**src/rtl/rate_scheduler.sv**
```systemverilog
// Programmable-rate tick scheduler: IDLE/RUN/STOPPING sequencer emitting a period-end tick
// and a 50% square wave. Optional single-step tick in IDLE when STEP_MODE_EN is defined.
//
// state    | meaning
// IDLE     | halted, cnt held at 0, outputs low
// RUN      | counting periods at rate_cur, new sel taken at each wrap
// STOPPING | finishing the current period, then back to IDLE
module rate_scheduler #(
  parameter int CLK_HZ = 50000000,
  parameter int RATE0  = 1,
  parameter int RATE1  = 2,
  parameter int RATE2  = 6,
  parameter int RATE3  = 12,
  parameter int CW     = 26
) (
  input  logic       clock50,
  input  logic       reset,
  input  logic       start,
  input  logic       stop,
  input  logic [1:0] sel,
  input  logic       step,
  output logic       tick,
  output logic       clk_out,
  output logic       running,
  output logic [1:0] rate_cur
);

  localparam int H0I = CLK_HZ / (2 * RATE0);
  localparam int H1I = CLK_HZ / (2 * RATE1);
  localparam int H2I = CLK_HZ / (2 * RATE2);
  localparam int H3I = CLK_HZ / (2 * RATE3);

  typedef enum logic [1:0] {IDLE, RUN, STOPPING} state_t;

  state_t        state, state_nxt;
  logic [CW-1:0] cnt, cnt_nxt;
  logic [CW-1:0] half, last;
  logic [1:0]    rate_nxt;
  logic          period_end;
  logic          step_req;
  logic          step_pulse;

`ifdef STEP_MODE_EN
  assign step_req = (state == IDLE) && step;
`else
  logic step_unused;
  assign step_unused = step;
  assign step_req    = 1'b0;
`endif

  always_comb begin
    half = CW'(H0I);
    last = CW'(2 * H0I - 1);
    case (rate_cur)
      2'd1: begin half = CW'(H1I); last = CW'(2 * H1I - 1); end
      2'd2: begin half = CW'(H2I); last = CW'(2 * H2I - 1); end
      2'd3: begin half = CW'(H3I); last = CW'(2 * H3I - 1); end
      default: ;
    endcase
  end

  assign period_end = (state != IDLE) && (cnt == last);

  always_comb begin
    state_nxt = state;
    cnt_nxt   = cnt;
    rate_nxt  = rate_cur;
    case (state)
      IDLE: begin
        if (start && !stop) begin
          state_nxt = RUN;
          cnt_nxt   = '0;
          rate_nxt  = sel;
        end
      end
      RUN: begin
        if (period_end) begin
          cnt_nxt  = '0;
          rate_nxt = sel;
          // a stop landing on the final cycle of a period halts right here
          if (stop) state_nxt = IDLE;
        end else begin
          cnt_nxt = cnt + CW'(1);
          if (stop) state_nxt = STOPPING;
        end
      end
      STOPPING: begin
        if (period_end) begin
          cnt_nxt   = '0;
          state_nxt = IDLE;
        end else begin
          cnt_nxt = cnt + CW'(1);
        end
      end
      default: begin
        state_nxt = IDLE;
        cnt_nxt   = '0;
      end
    endcase
  end

  always_ff @(posedge clock50) begin
    if (reset) begin
      state      <= IDLE;
      cnt        <= '0;
      rate_cur   <= 2'd0;
      step_pulse <= 1'b0;
    end else begin
      state      <= state_nxt;
      cnt        <= cnt_nxt;
      rate_cur   <= rate_nxt;
      step_pulse <= step_req;
    end
  end

  assign running = (state != IDLE);
  assign clk_out = running && (cnt < half);
  assign tick    = period_end || step_pulse;

endmodule
```
**config.mk**
```make
export PLATFORM = ihp-sg13g2
export DESIGN_NAME = rate_scheduler
export DESIGN_NICKNAME = d
export VERILOG_FILES = /design/src/rtl/rate_scheduler.sv
export SDC_FILE = /design/constraint.sdc
export NUM_CORES = 1
export LEC_CHECK = 0
export BUFFER_PORTS_ARGS = -buffer_cell sg13g2_buf_2
export CAP_MARGIN = 20
export CORE_ASPECT_RATIO = 1.25
export CORE_MARGIN = 22
export CORE_UTILIZATION = 54
export DETAILED_ROUTE_END_ITERATION = 8
export PLACE_DENSITY = 0.76
export SLEW_MARGIN = 20
export SYNTH_ARGS = -nofsm -noshare
export SYNTH_HDL_FRONTEND = slang
export SYNTH_SLANG_ARGS = --single-unit
```
**constraint.sdc**
```tcl
create_clock -name clock50 -period 3.45 [get_ports clock50]
set_clock_uncertainty 0.1 [all_clocks]
set_input_delay 0.345 -clock clock50 [delete_from_list [all_inputs] [get_ports clock50]]
set_output_delay 0.345 -clock clock50 [all_outputs]
set_load 0.005 [all_outputs]
```
Word level (Yosys, flattened, before mapping)
Cells that the tools add are included.
{ "totals": {"regBits": 30, "wordCells": 39} }
{ "classes": {"n_addsub": 1, "order_cmp": 1, "eq_ne": 10, "mux": 14, "n_reduce_logical": 10} }
{ "ops": {"columns": ["op", "count"], "rows": [
  ["26-bit one-hot mux with 3 select lines", 1],
  ["25-bit one-hot mux with 3 select lines", 1],
  ["26-bit 2-to-1 mux", 2],
  ["26-bit one-hot mux with 2 select lines", 1],
  ["26-bit by 1-bit adder with 26-bit output, second input constant", 1],
  ["26-bit == test", 1],
  ["26-bit less-than comparator", 1],
  ["2-bit 2-to-1 mux", 7],
  ["2-bit != test, second input constant", 4],
  ["2-bit == test, second input constant", 3],
  ["2-bit one-hot mux with 3 select lines", 1],
  ["3-bit AND reduction", 2],
  ["2-bit by 1-bit == test with 1-bit output, second input constant", 2],
  ["2-bit one-hot mux with 2 select lines", 1],
  ["2-bit nonzero test", 2],
  ["1-bit logical AND", 3],
  ["2-bit logical NOT", 1],
  ["2-bit OR reduction", 1],
  ["1-bit logical NOT", 1]
]} }

Logic depth before layout (Yosys ltp)
{ "depth": {"word_depth": 6, "depth_mapped": 10, "mapped_depth_nobuf": 7} }

Worst setup path before layout
No wires, ideal clock.
{ "synth_timing": {"path_kind": "register to output", "from": "register rate_cur[0]", "to": "output port clk_out", "t_arrival_ns": 1.172, "required_ns": 3.005, "path_slack_ns": 1.833, "path_stages_with_launch": 10, "path_buffers": 3, "path_cell_list": "dfrbpq_1 -> buf_4 -> buf_2 -> buf_1 -> o21ai_1 -> a22oi_1 -> o21ai_1 -> a221oi_1 -> a21o_1 -> a221oi_1"} }
{ "synth_via": {"elab_chain_cells": 4, "word_cells_on_any_way": 6, "classes_between": "1 x order compare; 3 x eq/ne; 1 x mux; 1 x reduce/logical"} }
{ "synth_rtl": {"columns": ["item", "line_no", "rtl"], "rows": [
  ["from (decl)", "25", "output logic [1:0] rate_cur"],
  ["from (signal assigned)", "111", "rate_cur <= rate_nxt;"],
  ["2-bit == test or 2-bit by 1-bit == test with 1-bit output (tied branches)", "54", "case (rate_cur)"],
  ["25-bit one-hot mux with 3 select lines (*)", "54", null],
  ["26-bit less-than comparator (*)", "117", "assign clk_out = running && (cnt < half);"],
  ["1-bit logical AND (*)", "117", null],
  ["to (decl)", "23", "output logic clk_out,"]
]} }
Every way passes the cells marked *; elsewhere a longest branch is shown, timed or not.

Final worst setup path
Ends and elaborated chain as after synthesis.

==> impl_metrics.yaml <==
layout:
  drive_gt1_frac: 0.0774
  num-nets-final: 330
  syn_to_final_growth_pct: 10.8
  antennaDiodeCount: 0
die:
  core_mm2: 0.00679
  die_h_um: 138
  start_util: 0.559
  dieWidth_um: 119
  rows: 24
  die_area_mm2: 0.0164
  taps: 0
  pin_count: 12
logic_synthesis:
  syn_area_mm2: 0.00380
  synth_top_area_frac: 0.387
  yosys-top-cells-area: "dfrbpq_1 (39%), nor2_1 (8.4%), xor2_1 (4.2%)"
  synthDistinctLibCells: 32
  ys_ff_latch: 30
  syn_avg_cell_area_um2: 14.0
  yosysTopAreaCell: "dfrbpq_1"
  seq_area_frac_synth: 0.387
  yosys_warnings: 1
  syn_inst: 272
sta:
  hold_violations: 0
  rsz0062_at_grt: "no"
  tns_ns: 0
  drv_slew: 0
  max_slew.worst_pin.slew_ns: 0.420
  post-route-period-util: 0.644
  clock.fmax_mhz: 450
  drv_fanout: 0
  setup_violations: 0
  slew_headroom: 0.833
  fin_crit_ns: 2.22
global_routing:
  grt_pass1_wl_um: 10900
  grt_antenna_before_repair: 0
  grt_use_metal3: 0.0834
  metal4_usage: 0
  grt_max_degree: 9
  use_metal2: 0.164
  grt_overflow: 0
  grt_pass1_vias: 1844
  grt.busiest_layer: "Metal2"
  grt.total_usage: 0.0594
routing:
  drc: 0
  num_vias: 1972
  first_pass_iters: 4
  routed_via_density: 6.11
  drtIter0Drc: 97
  wl_per_cell_um: 20.6
  drt-total-wl_um: 6650
  ant_nets: 0
job:
  drv_cap: 0
power:
  ir_drop_mv: 1.15
  p_leak_nw: 173
  power_density_mw_per_mm2: 168
  totalPowerFinal_w: 0.000705
worst_setup_path:
  crit_path_start_kind: "flop"
  path_class: "reg -> out"
  crit_path_end_kind: "primary output"
  crit_arrival_ns: 1.78
  cp_max_fo: 8
  required_ns: 3.00
placement:
  port_buffers: 10
  hpwl_um: 5120
  place.gp.congestion: 0.481
clock_network:
  clk_path_buf_depth: 2
  clk_pin_slew_ns: 0.04
  numCtsBuffers: 9
  ctsResizeCount: 0
  clk-insertion-delay-late_ns: 0.22
  clock_sinks: 30
  cts_tree: "done"
  root_buffer: "buf_4"
  postCtsSetupBuffers: 0
  postCtsHoldBufs: 0
  htreeDepth: 3
min_path:
  hold_path.class: "in -> reg"
status:
  outcome: "completed"
==> layer usage <==
metal	wire length, um	up-vias
Metal5	0	-
Metal4	304	0
Metal3	2590	60
Metal2	3760	878
Metal1	-	1034
==> cell families after synthesis <==
kind of cell / after synthesis / share of synthesized area
other: 1 / 0.00191
and+or+nand+nor: 144 / 0.341
AOI/OAI and AO/OA: 50 / 0.135
buffers and inverters: 26 / 0.0545
xor gates and xnor gates: 21 / 0.0803
DFF: 30 / 0.387
==> state kept, by name, summed over array words and instances (netlist names) <==
name      cells
state         2
cnt          26
rate_cur      2
==> worst paths after layout <==
path / endpoint / cells past startpoint / slack [ns] / startpoint
max: clk_out / 11 / 1.23 / rate_cur[0]$_SDFFE_PP0P_
max reg2reg: cnt[4]$_SDFFE_PP0P_ / 12 / 1.27 / rate_cur[0]$_SDFFE_PP0P_
min reg2reg: state[0]$_SDFFE_PP0P_ / 1 / 0.22 / state[1]$_SDFFE_PP0P_
min: state[0]$_SDFFE_PP0P_ / 2 / 0.16 / stop
==> where the power goes <==
part | internal, W | switching (W)
sequential | 0.000475 | 0.00000346
clock | 0.0000967 | 0.0000809
combinational | 0.0000170 | 0.0000313
==> synth_stat cells <==
master and number:
nand4_1 14, nor2_1 44, buf_8 1, or2_2 1
and3_1 2, or2_1 3, nor2b_1 10, a22oi_1 6
or3_1 4, a21o_1 4, xor2_1 11, nand2b_1 9
dfrbpq_1 30, and2_1 6, nand3b_1 2, a21oi_1 17
nor3_2 1, buf_4 2, buf_2 6, inv_1 13
xnor2_1 10, tiehi 1, nor4_1 2, nand2_1 19
nand3_1 11, nor2_2 3, and4_1 5, nor3_1 7
buf_1 4, o21ai_1 17, a221oi_1 6, nor2b_2 1
==> worst max-delay path, cell delays in order, from the launching register on <==
cell      delay, ns
dfrbpq_1       0.19
buf_1          0.16
buf_1          0.18
buf_1          0.17
or2_1          0.11
nor2_1         0.04
o21ai_1        0.13
o21ai_1        0.09
a221oi_1       0.16
a21o_1         0.15
a221oi_1       0.08
buf_2          0.10
==> stage by stage <==
stage	setup WS [ns]	hold slack, ns	utilization	instance area (um2)	std cells
final	1.23	0.164	0.619	4200	323
after global routing	1.05	0.140	0.619	4200	323
after CTS	1.23	0.153	0.619	4200	323
after detailed placement	1.31	0.207	0.598	4060	312
after global placement	1.33	0.201	0.598	4060	312
after floorplan	1.83	0.173	-	4010	301
==> layout by cell type (no fill, tap or decap), types with 7 or more instances in the layout <==
cell type  synthesis  final
inv_1             13     15
nand4_1           14     14
xnor2_1           10     10
nor2_1            44     44
dfrbpq_1          30     30
a21oi_1           17     17
buf_1              4     14
nand2_1           19     19
buf_2              6     10
o21ai_1           17     17
buf_4              2      9
nand3_1           11     11
tiehi              1     30
nor2b_1           10     10
xor2_1            11     11
nor3_1             7      7
nand2b_1           9      9
==> layout make-up <==
class / count / area [um2]
Clock inverter: 2 / 10.9
Multi-Input combinational cell: 215 / 2110
Clock buffer: 9 / 131
Inverter: 13 / 70.8
Tie cell: 30 / 218
Sequential cell: 30 / 1470
Fill cell: 375 / 2590
Timing Repair Buffer: 24 / 192
Power figures use the tool's default switching activity.
